`src/rtl/lane_queue_tracker_pkg.sv`:
```
// Shared sizing, pacing defaults and lane light-state encoding for the lane queue tracker.
package lane_queue_tracker_pkg;
  localparam int LANES   = 8;
  localparam int WIDTH   = 8;
  localparam int STARTUP = 4;
  localparam int HEADWAY = 2;
  localparam int TIMER_W = 8;

  typedef enum logic [1:0] {
    RED   = 2'd0,
    START = 2'd1,
    FLOW  = 2'd2
  } lane_state_e;
endpackage

```
`src/rtl/lane_queue.sv`:
```
// One lane: sensor synchronizer and edge detect, green-light pacing FSM, saturating
// car counter and sticky overflow flag.
module lane_queue
  import lane_queue_tracker_pkg::*;
#(
  parameter int CNT_W       = WIDTH,
  parameter int STARTUP_CYC = STARTUP,
  parameter int HEADWAY_CYC = HEADWAY
) (
  input  logic             clk,
  input  logic             rst,
  input  logic             sensor,
  input  logic             green,
  input  logic             clr_overflow,
  output logic [CNT_W-1:0] count,
  output logic             depart_pulse,
  output logic             overflow
);

  localparam logic [CNT_W-1:0]   CNT_MAX  = {CNT_W{1'b1}};
  localparam logic [CNT_W-1:0]   CNT_ONE  = {{(CNT_W-1){1'b0}}, 1'b1};
  localparam logic [TIMER_W-1:0] TMR_ONE  = {{(TIMER_W-1){1'b0}}, 1'b1};
  localparam logic [TIMER_W-1:0] TMR_ZERO = {TIMER_W{1'b0}};
  localparam logic [TIMER_W-1:0] START_LD = TIMER_W'(STARTUP_CYC - 1);
  localparam logic [TIMER_W-1:0] HW_LD    = TIMER_W'(HEADWAY_CYC - 1);

  logic               sync1_r, sync2_r, prev_r;
  logic               arrive_r, depart_r;
  lane_state_e        state_r;
  logic [TIMER_W-1:0] timer_r, hw_r;
  logic               arrive_s, depart_s;

  // A car already committed to leave (depart_r) is excluded so the queue cannot underflow.
  always_comb begin
    arrive_s = sync2_r & ~prev_r;
    depart_s = 1'b0;
    if ((state_r == FLOW) && green && (hw_r == TMR_ZERO)) begin
      depart_s = (count > {{(CNT_W-1){1'b0}}, depart_r});
    end else begin
      depart_s = 1'b0;
    end
  end

  // Synchronizer, event registers, counter, overflow flag and pacing FSM.
  always_ff @(posedge clk or posedge rst) begin
    if (rst) begin
      sync1_r      <= 1'b0;
      sync2_r      <= 1'b0;
      prev_r       <= 1'b0;
      arrive_r     <= 1'b0;
      depart_r     <= 1'b0;
      depart_pulse <= 1'b0;
      count        <= {CNT_W{1'b0}};
      overflow     <= 1'b0;
      state_r      <= RED;
      timer_r      <= TMR_ZERO;
      hw_r         <= TMR_ZERO;
    end else begin
      sync1_r      <= sensor;
      sync2_r      <= sync1_r;
      prev_r       <= sync2_r;
      arrive_r     <= arrive_s;
      depart_r     <= depart_s;
      depart_pulse <= depart_r;

      case ({arrive_r, depart_r})
        2'b10:   count <= (count == CNT_MAX) ? count : count + CNT_ONE;
        2'b01:   count <= count - CNT_ONE;
        default: count <= count;
      endcase

      if (arrive_r && !depart_r && (count == CNT_MAX)) begin
        overflow <= 1'b1;
      end else if (clr_overflow) begin
        overflow <= 1'b0;
      end else begin
        overflow <= overflow;
      end

      if (!green) begin
        state_r <= RED;
      end else begin
        case (state_r)
          RED: begin
            state_r <= START;
            timer_r <= START_LD;
          end
          START: begin
            if (timer_r == TMR_ZERO) begin
              state_r <= FLOW;
              hw_r    <= TMR_ZERO;
            end else begin
              timer_r <= timer_r - TMR_ONE;
            end
          end
          FLOW: begin
            if (depart_s) begin
              hw_r <= HW_LD;
            end else if (hw_r != TMR_ZERO) begin
              hw_r <= hw_r - TMR_ONE;
            end else begin
              hw_r <= hw_r;
            end
          end
          default: state_r <= RED;
        endcase
      end
    end
  end

endmodule

```
`src/rtl/lane_queue_tracker.sv`:
```
// Per-lane waiting-car counters for all lanes, packed onto the bus read by lane selection.
module lane_queue_tracker
  import lane_queue_tracker_pkg::*;
(
  input  logic                   clk,
  input  logic                   rst,
  input  logic [LANES-1:0]       sensor,
  input  logic [LANES-1:0]       laneGreen,
  input  logic                   clrOverflow,
  output logic [LANES*WIDTH-1:0] lane,
  output logic [LANES-1:0]       departPulse,
  output logic [LANES-1:0]       overflow
);

  for (genvar i = 0; i < LANES; i++) begin : g_lane
    lane_queue #(
      .CNT_W      (WIDTH),
      .STARTUP_CYC(STARTUP),
      .HEADWAY_CYC(HEADWAY)
    ) u_lane_queue (
      .clk         (clk),
      .rst         (rst),
      .sensor      (sensor[i]),
      .green       (laneGreen[i]),
      .clr_overflow(clrOverflow),
      .count       (lane[i*WIDTH +: WIDTH]),
      .depart_pulse(departPulse[i]),
      .overflow    (overflow[i])
    );
  end

endmodule

```
`config.mk`:
```
export PLATFORM = ihp-sg13g2
export DESIGN_NAME = lane_queue_tracker
export DESIGN_NICKNAME = d
export VERILOG_FILES = /design/src/rtl/lane_queue_tracker_pkg.sv /design/src/rtl/lane_queue.sv /design/src/rtl/lane_queue_tracker.sv
export SDC_FILE = /design/constraint.sdc
export NUM_CORES = 1
export LEC_CHECK = 0
export BUFFER_PORTS_ARGS = -buffer_cell sg13g2_buf_2
export CAP_MARGIN = 25
export CORE_AREA = 20 20 287 290
export CTS_BUF_LIST = sg13g2_buf_16
export DETAILED_ROUTE_END_ITERATION = 10
export DIE_AREA = 0 0 307 310
export SYNTH_ARGS = -nofsm -noshare
export SYNTH_HDL_FRONTEND = slang
export SYNTH_SLANG_ARGS = --single-unit
```
`constraint.sdc`:
```
create_clock -name clk -period 14.1 [get_ports clk]
set_clock_uncertainty 0.2 [all_clocks]
set_input_delay 2.115 -clock clk [delete_from_list [all_inputs] [get_ports clk]]
set_output_delay 2.115 -clock clk [all_outputs]
set_load 0.02 [all_outputs]
```
==> results of run 1 <==
-- where the power goes --
| group | switching [µW] | internal, µW |
|---|---|---|
| combinational | 281 | 205 |
| clock | 229 | 505 |
| sequential | 138 | 1260 |
| total | 648 | 1970 |
-- metal layers --
layer,up-vias,wire (µm),share of wire [%],GRT usage (%)
Metal1,5566,-,-,-
Metal2,4800,21900,54,13.5
Metal3,187,18100,44,8.86
Metal4,2,741,1.8,0.0266
Metal5,-,3,0.0074,0
-- area by class of cell --
cell class	instances	area (µm²)
clock buffer	49	2220
inverter	93	508
fill	4344	43200
timing repair buffer	176	1510
multi-input combinational	1022	10100
sequential	264	12900
-- cells by family after synthesis --
kind of cell | count (synthesis) | share of synthesized area (%)
AOI/OAI and AO/OA | 319 | 12.7
xor gates and xnor gates | 60 | 3.54
buffers and inverters | 230 | 6.40
muxes | 13 | 0.958
and+or+nand+nor | 630 | 23.9
DFF | 264 | 52.5
-- worst paths after layout --
check                                                              endpoint  slack [ns]  cells after the start
worst max-delay path             g_lane[0].u_lane_queue.hw_r[1]$_DFFE_PP0P_       10.15                      9
worst min-delay path                g_lane[4].u_lane_queue.prev_r$_DFF_PP0_       0.002                      0
worst max register to register   g_lane[4].u_lane_queue.hw_r[6]$_DFFE_PP0P_       12.55                      5
worst min register to register      g_lane[4].u_lane_queue.prev_r$_DFF_PP0_       0.002                      0
max in group clk                 g_lane[1].u_lane_queue.hw_r[6]$_DFFE_PP0P_       10.92                      6
min in group asynchronous       g_lane[6].u_lane_queue.overflow$_DFFE_PP0P_        2.01                      2
-- per-stage QoR --
stage	setup WS (ns)	instance area (µm²)
final	10.15	27300
after global routing	9.96	27300
after CTS	10.12	27300
after detailed placement	9.78	25000
after global placement	9.86	25000
after floorplan	7.12	24600
-- repair_timing --
item,4_1_cts,5_1_grt
endpoints found under the hold margin,6,0
hold buffers,6,0
resized for setup,0,0
-- layout by cell type, fill, tap and decap left out --
cell and instances:
dfrbpq_1 264, o21ai_1 160, buf_2 98, nand2_1 94, inv_1 92, nor3_1 82, nor2_1 75, buf_1 72
a21oi_1 70, nor2b_1 67, nand2b_1 67, a22oi_1 55, buf_16 49, nand3_1 47, xnor2_1 43, nor4_1 41
a21o_1 31, and2_1 29, nand4_1 28, or2_1 24, or3_1 20, xor2_1 17, or4_1 16, mux2_1 13
and3_1 12, and4_1 11, nand3b_1 10, dlygate4sd3_1 6, nor2b_2 3, nor4_2 2, a21oi_2 2, nor3_2 2
inv_2 1, a221oi_1 1
-- state kept, by name (all words and copies together) (netlist names), 16 cells and up --
name / count
g_lane.u_lane_queue.count: 64
g_lane.u_lane_queue.hw_r: 64
g_lane.u_lane_queue.state_r: 16
g_lane.u_lane_queue.timer_r: 64
==> impl_metrics.toml, run 1 <==
[outcome]
status = "complete, no violations"

[finish]
fin_util_pct = 38.7
area_growth_pct = 10.8
fin_cells = 1604
drive_above_1_share_pct = 9.79
num_antenna_cells = 0
layout.nets = 1618

[floorplanning]
num_rows = 70
dieArea_mm2 = 0.0952
die_h_um = 310
core_area_mm2 = 0.0705
die_w_um = 307
io_pins = 99
start_util_pct = 34.9
taps = 0

[sta]
min_period_ns = 3.95
setup_viol = 0
relSlewSlack_pct = 83.4
maxSlewViolCount = 0
drv_fanout = 0
hold_violations = 0
final.setup.tns_ns = 0
period_share_pct = 28.0
rsz0062_at_grt = "false"
fmax_mhz = 253
holdWs_ns = 0.00181
tightest_slew_ns = 0.417

[place]
place.gp.congestion = 0.500
dp_hpwl_um = 30500
dpl.cell_count = 1549
io_buffers = 98

[logic_synthesis]
synth_most_common_cell = "dfrbpq_1"
avgSynthCellArea_um2 = 16.2
ys_ff_latch = 264
syn_area_mm2 = 0.0246
yosysTopAreaCell = "dfrbpq_1"
synth-main-ff-cell = "dfrbpq_1"
yosys_warnings = 1
syn_nets = 1535
synth_common_cells = "dfrbpq_1 (264), o21ai_1 (160), buf_1 (125), nand2_1 (94), inv_1 (92)"
ys_seq_area_share_pct = 52.5
synth_top_area_share_pct = 52.5
synth.area.top_cells = "dfrbpq_1 (53%), o21ai_1 (5.9%), buf_1 (3.7%)"
synth_cell_types = 34
syn_inst = 1516

[grt]
grt_pass1_wl_um = 64800
grt_usage_pct = 5.49
gr-total-overflow = 0
grt_pass1_vias = 10300
grt_max_degree = 9
antenna_found_initial = 0

[clocking]
cts_inserted_buffers = 42
clockBufferDepth = 3
cts-root-buf = "buf_16"
insertion_delay_ns = 0.26
cts_tree = "done"
path_clk_slew_ns = 0.02
cts_setup_buffers = 0
cts.sinks = 264
htreeDepth = 3

[critical_path]
crit_path_top_delay_cell = "buf_1"
crit_family = "buffers and inverters"
cp.required_ns = 14.00
cp_max_fo = 8
cp_common_cell = "buf_1"
crit_start = "rst"
crit_chain = "buf_2 -> inv_1 -> buf_1 -> buf_1 -> buf_1 -> buf_1 -> buf_1 -> buf_1 -> buf_1"
crit_arrival_ns = 3.86
crit_path_max_incr_delay_ns = 0.25
worstSetupPathType = "primary input to async pin"
cp-start-kind = "primary input"
regToRegStartpoint = "g_lane[4].u_lane_queue.timer_r[0]$_DFFE_PP0P_"
cp.buffers_inverters = 9
end_kind = "async pin"

[routing]
drt_iter0_markers = 566
drc = 0
vias = 10600
viasPerCell = 6.58
dr.pass1.iters = 4
ant_nets = 0
drt-total-wl_um = 40800
wl_per_cell_um = 25.4

[power_and_ir_drop]
ir_drop_v = 0.00217
power.total_uw = 2620
p_leak_uw = 2.86
pwr_density_cell_mw_per_mm2 = 95.9

[min_path]
worstHoldPathType = "flop to flop"
min_from = "g_lane[4].u_lane_queue.sync2_r$_DFF_PP0_"

[job]
cap_violations = 0
No activity file was read; power rests on OpenSTA's default activity.
==> inputs of run 2 (changes only) <==
--- a/config.mk
+++ b/config.mk
@@ -5,12 +5,13 @@
 export SDC_FILE = /design/constraint.sdc
 export NUM_CORES = 1
 export LEC_CHECK = 0
+export ABC_AREA = 1
 export BUFFER_PORTS_ARGS = -buffer_cell sg13g2_buf_2
 export CAP_MARGIN = 25
-export CORE_AREA = 20 20 287 290
+export CORE_AREA = 20 20 288 291
 export CTS_BUF_LIST = sg13g2_buf_16
 export DETAILED_ROUTE_END_ITERATION = 10
-export DIE_AREA = 0 0 307 310
+export DIE_AREA = 0 0 308 311
 export SYNTH_ARGS = -nofsm -noshare
 export SYNTH_HDL_FRONTEND = slang
 export SYNTH_SLANG_ARGS = --single-unit
==> constraint.sdc (replaced) <==
create_clock -name clk -period 3.2 [get_ports clk]
set_clock_uncertainty 0.2 [all_clocks]
set_input_delay 0.48 -clock clk [delete_from_list [all_inputs] [get_ports clk]]
set_output_delay 0.48 -clock clk [all_outputs]
set_load 0.02 [all_outputs]
==> run 2 against run 1 <==
  * Non-clock buffer count decreased by 7
  * Largest cell class unchanged
  * Via count increased by 3.1%
  * Combinational power increased to 5.7 times the previous value
  * Hold slack about the same
  * Critical endpoint is now g_lane[4].u_lane_queue.hw_r[2]$_DFFE_PP0P_
  * Largest power group unchanged
==> impl_metrics.toml, run 2 <==
[clocking]
clockBufferDepth = 3
path_clk_slew_ns = 0.02
htreeDepth = 3
cts-root-buf = "buf_16"
cts_tree = "done"
insertion_delay_ns = 0.26
cts_inserted_buffers = 42
cts_hold_buf = 7
cts_setup_buffers = 0
cts.sinks = 264
post_cts_resized = 0

[power_and_ir_drop]
pwr_density_cell_mw_per_mm2 = 436
p_leak_uw = 2.82
ir_drop_v = 0.00639

[grt]
grt_pass1_vias = 10900
antenna_found_initial = 0
grt_max_degree = 9
grt_usage_pct = 5.61
grt_pass1_wl_um = 67300
gr-total-overflow = 0

[floorplanning]
start_util_pct = 35.2
taps = 0
die_h_um = 311
core_area_mm2 = 0.0709
die_w_um = 308
num_rows = 70
io_pins = 99
dieArea_mm2 = 0.0958

[logic_synthesis]
syn_area_mm2 = 0.0249
synth-main-ff-cell = "dfrbpq_1"
syn_nets = 1714
synth_compound_area_share_pct = 11.8
synth_xor_area_share_pct = 5.06
syn_inst = 1695
synth_top_area_share_pct = 51.9
synth_common_cells = "nand2_1 (321), dfrbpq_1 (264), inv_1 (258), o21ai_1 (186), nor2_1 (146)"
synthMuxAreaShare_pct = 0.0727
synth_comb_area_leader = "simple AND/OR/NAND/NOR gates"
yosys_warnings = 1
yosysTopAreaCell = "dfrbpq_1"
avgSynthCellArea_um2 = 14.7
ys_ff_latch = 264
synth-simple-area-share_pct = 23.4
synth_most_common_cell = "nand2_1"
synth_cell_types = 33
synth.area.top_cells = "dfrbpq_1 (52%), nand2_1 (9.3%), o21ai_1 (6.8%)"
ys_seq_area_share_pct = 51.9

[routing]
drt-total-wl_um = 41400
dr.pass1.iters = 4
viasPerCell = 5.85
ant_nets = 0
wl_metal3_um = 17600
metal2Wirelength_um = 23200
drt_iter0_markers = 437
drc = 0
wl_per_cell_um = 22.2
metal4RoutedLength_um = 593
vias = 10900

[sta]
final.setup.tns_ns = 0
tightest_slew_ns = 0.399
min_period_ns = 2.04
relSlewSlack_pct = 84.1
setup_ws_ns = 1.16
drv_fanout = 0
setup_viol = 0
rsz0062_at_grt = "false"
maxSlewViolCount = 0
hold_violations = 0
period_share_pct = 63.8
fmax_mhz = 490

[place]
dp_hpwl_um = 31200
place.gp.congestion = 0.482
io_buffers = 98
place_ws_ns = 1.17

[min_path]
worstHoldPathType = "flop to flop"

[critical_path]
crit_path_max_incr_delay_ns = 0.40
cp.required_ns = 3.14
crit_path_top_delay_cell = "o21ai_1"
worstSetupPathType = "flop to flop"
crit_chain = "inv_2 -> nand3b_1 -> nor2_2 -> nand2b_2 -> nand2b_2 -> nand3b_1 -> o21ai_1 -> o21ai_1 -> nand2_1 -> nand2_1"
cp-start-kind = "flop"
end_kind = "flop"
cp_max_fo = 8
crit_arrival_ns = 1.99

[finish]
num_antenna_cells = 0
area_growth_pct = 12.9
fin_util_pct = 39.7
final_common_cell = "nand2_1"
drive_above_1_share_pct = 11.4
layout.nets = 1874
final_cell_mix = "nand2_1 (321), dfrbpq_1 (264), inv_1 (257)"
top_regs = "g_lane.u_lane_queue.count: 64 flops, g_lane.u_lane_queue.hw_r: 64 flops, g_lane.u_lane_queue.timer_r: 64 flops"

[job]
cap_violations = 0

[outcome]
status = "complete, no violations"
==> run 2: cell count changes after synthesis, moves of 41 or more <==
cell     change
a21oi_1     +41
a22oi_1     -44
buf_1       -87
inv_1      +166
nand2_1    +227
nor2_1      +71
nor2b_1     -45
nor3_1      -59
==> run 2: layer usage <==
layer	vias up	share of wire [%]	GRT usage (%)
Metal4	0	1.4	0
Metal2	4824	56	14.1
Metal3	134	42	8.81
Metal1	5925	-	-
Metal5	-	0	0
==> run 2: cell families (layout without fill, tap and decap cells) <==
family / Yosys count / after routing
compound gates: 319 / 319
mux: 1 / 1
buf+inv: 318 / 483
simple gates: 706 / 706
flops: 264 / 264
xor+xnor: 87 / 87
==> run 2: metrics by stage <==
stage	power [µW]	std cells	area (µm²)	hold WS [ns]
4_1_cts	12400	1860	28200	0.00265
3_5_place_dp	9050	1804	25800	-0.0141
5_1_grt	12900	1860	28200	0.00971
6_report	12300	1860	28200	0.00161
2_1_floorplan	8280	1695	24900	-0.0164
3_3_place_gp	8940	1804	25800	-0.0146
==> run 2: power breakdown <==
part | internal [µW] | switching, µW | total (µW)
Combinational | 1080 | 1700 | 2780
Sequential | 5700 | 529 | 6230
Clock | 2220 | 1040 | 3270
Total | 9010 | 3260 | 12300
==> run 2: worst paths after layout <==
check / depth (start not counted) / slack (ns) / startpoint / end
max: 10 / 1.16 / g_lane[4].u_lane_queue.hw_r[0]$_DFFE_PP0P_ / g_lane[4].u_lane_queue.hw_r[2]$_DFFE_PP0P_
min in group asynchronous: 3 / 0.46 / rst / g_lane[0].u_lane_queue.timer_r[2]$_DFFE_PP0P_
min: 0 / 0.002 / g_lane[3].u_lane_queue.sync2_r$_DFF_PP0_ / g_lane[3].u_lane_queue.prev_r$_DFF_PP0_
max in group asynchronous: 6 / 1.66 / rst / g_lane[3].u_lane_queue.count[6]$_DFFE_PP0P_
min reg2reg: 0 / 0.002 / g_lane[3].u_lane_queue.sync2_r$_DFF_PP0_ / g_lane[3].u_lane_queue.prev_r$_DFF_PP0_
max reg2reg: 10 / 1.16 / g_lane[4].u_lane_queue.hw_r[0]$_DFFE_PP0P_ / g_lane[4].u_lane_queue.hw_r[2]$_DFFE_PP0P_
==> run 2: final cells by class <==
cell class,instances,area [µm²]
Fill cell,4402,42700
Inverter,265,1460
Clock buffer,49,2220
Sequential cell,264,12900
Timing Repair Buffer,169,1480
Multi-Input combinational cell,1113,10100
==> run 2: worst max-delay path: cells and delay by family (launching register included) <==
kind	cells	cell delay (ns)
AO/OA/AOI/OAI	2	0.71
buffers and inverters	1	0.04
flip-flops	1	0.20
AND/OR/NAND/NOR	7	0.77
==> inputs of run 3 (changes only) <==
==> constraint.sdc (replaced) <==
create_clock -name clk -period 1.94 [get_ports clk]
set_clock_uncertainty 0.2 [all_clocks]
set_input_delay 0.291 -clock clk [delete_from_list [all_inputs] [get_ports clk]]
set_output_delay 0.291 -clock clk [all_outputs]
set_load 0.02 [all_outputs]
==> run 3 against run 2 <==
  * Non-clock buffer count grew 23
  * Maximum frequency grew 14%
  * Wire length shrank 2.8%
  * Hold slack is essentially flat
  * Via count grew 0.42%
  * Critical path depth grew 2
  * Critical path type unchanged
  * Critical endpoint is now g_lane[7].u_lane_queue.hw_r[1]$_DFFE_PP0P_
==> impl_metrics.toml, run 3 (synthesis results as in run 2) <==
[outcome]
status = "complete, no violations"

[routing]
wl_per_cell_um = 21.4
drt_iter0_markers = 440
vias = 10900
dr.pass1.iters = 4
drc = 0
viasPerCell = 5.80
drt-total-wl_um = 40200
ant_nets = 0

[finish]
top_regs = "g_lane.u_lane_queue.count: 64 flops, g_lane.u_lane_queue.hw_r: 64 flops, g_lane.u_lane_queue.timer_r: 64 flops"
fin_util_pct = 40.2
final_common_cell = "nand2_1"
layout.nets = 1897
drive_above_1_share_pct = 12.2
final_cell_mix = "nand2_1 (320), dfrbpq_1 (264), inv_1 (257)"
area_growth_pct = 14.1
num_antenna_cells = 0

[clocking]
cts_tree = "done"
cts.sinks = 264
cts-root-buf = "buf_16"
clockBufferDepth = 3
path_clk_slew_ns = 0.02
cts_inserted_buffers = 42
insertion_delay_ns = 0.26
htreeDepth = 3

[grt]
antenna_found_initial = 0
grt_pass1_wl_um = 65400
grt_usage_pct = 5.44
grt_pass1_vias = 10900
gr-total-overflow = 0
grt_max_degree = 9

[power_and_ir_drop]
p_sw_uw = 5320
power.share.switching_pct = 26.3
combPwrFrac_pct = 22.7
p_int_uw = 14900
p_leak_uw = 2.81
p_clk_share_pct = 26.7
seqPwrFrac_pct = 50.6
ir_drop_v = 0.00731
pwr_density_cell_mw_per_mm2 = 710

[critical_path]
cp_common_cell = "nor2_1"
crit_family = "simple AND/OR/NAND/NOR gates"
cp.buffers_inverters = 1
crit_path_top_delay_cell = "dfrbpq_1"
cp-start-kind = "flop"
worstSetupPathType = "flop to flop"
crit_chain = "nor2_2 -> nand2_1 -> nor2_1 -> nand2b_1 -> nor2_1 -> nand2b_1 -> nor4_2 -> nor3_1 -> nor2b_2 -> buf_2 -> nor2_1 -> a21oi_1"
crit_path_max_incr_delay_ns = 0.20
end_kind = "flop"
crit_arrival_ns = 1.72
cp.required_ns = 1.87
cp_max_fo = 7

[sta]
min_period_ns = 1.79
fmax_mhz = 559
drv_fanout = 0
tightest_slew_ns = 0.325
relSlewSlack_pct = 87.0
hold_violations = 0
setup_viol = 0
period_share_pct = 92.3
holdWs_ns = 0.00206
maxSlewViolCount = 0

[place]
dp_hpwl_um = 30000
place.gp.congestion = 0.482
io_buffers = 98

[floorplanning]
die_w_um = 308
core_area_mm2 = 0.0709
num_rows = 70
start_util_pct = 35.2
taps = 0
die_h_um = 311
dieArea_mm2 = 0.0958
io_pins = 99

[min_path]
worstHoldPathType = "flop to flop"

[job]
cap_violations = 0
[run 3: changes by cell type in the layout (fill, tap and decap cells not counted), sizes merged]
cell	previous run	this run
dlygate4sd3	7	13
buf	211	228
[run 3: final cells by class]
| class | count | area, µm² |
|---|---|---|
| repair buffers | 192 | 1780 |
| inverters | 265 | 1460 |
| flip-flops and latches | 264 | 12900 |
| fillers | 4395 | 42400 |
| clock buffers | 49 | 2220 |
| multi-input cells | 1113 | 10100 |
[run 3: worst reg2reg max path, stage by stage (launching register included)]
cell and delay [ns]:
dfrbpq_1 0.20, nor2_2 0.10, nand2_1 0.09, nor2_1 0.11, nand2b_1 0.11, nor2_1 0.11
nand2b_1 0.11, nor4_2 0.20, nor3_1 0.08, nor2b_2 0.09, buf_2 0.14, nor2_1 0.05
a21oi_1 0.07
[run 3: metrics by stage]
step,total power (µW),instances,TNS (ns),instance area [µm²],worst slack [ns]
after CTS,20300,1872,0,28400,0.119
after global routing,21300,1883,-0.0835,28500,-0.0457
after detailed placement,14900,1810,0,25900,0.128
after floorplan,13600,1695,0,24900,0.0832
final,20200,1883,0,28500,0.150
after global placement,14700,1810,0,25900,0.212
[run 3: repair_timing]
action                                  CTS  global route
endpoints found under the hold margin    13             0
setup buffers                             0            11
gates resized for setup                   0             8
endpoints found under the setup margin    0            32
hold buffers                             13             0
[run 3: worst paths after layout]
check,slack [ns],startpoint,cells after the start,to
setup reg to reg,0.15,g_lane[7].u_lane_queue.hw_r[0]$_DFFE_PP0P_,12,g_lane[7].u_lane_queue.hw_r[1]$_DFFE_PP0P_
hold / removal,0.002,g_lane[0].u_lane_queue.sync2_r$_DFF_PP0_,0,g_lane[0].u_lane_queue.prev_r$_DFF_PP0_
max in group asynchronous,0.89,rst,5,g_lane[3].u_lane_queue.hw_r[6]$_DFFE_PP0P_
setup / recovery,0.15,g_lane[7].u_lane_queue.hw_r[0]$_DFFE_PP0P_,12,g_lane[7].u_lane_queue.hw_r[1]$_DFFE_PP0P_
hold reg to reg,0.002,g_lane[0].u_lane_queue.sync2_r$_DFF_PP0_,0,g_lane[0].u_lane_queue.prev_r$_DFF_PP0_
min in group asynchronous,0.13,rst,3,g_lane[2].u_lane_queue.timer_r[3]$_DFFE_PP0P_
[run 3: power by group through the flow]
stage                     clock network (µW)  registers, µW  logic [µW]
after floorplan                            0          10400        3260
after global placement                     0          10300        4440
after detailed placement                   0          10300        4560
after CTS                               5480          10300        4600
after global routing                    5690          10400        5190
final                                   5390          10200        4600
[run 3: routing by layer]
layer	up-vias	routed length [µm]	track usage, %
Metal5	-	0	0
Metal4	0	697	0.105
Metal3	126	17500	8.89
Metal2	4844	22000	13.2
Metal1	5959	-	-
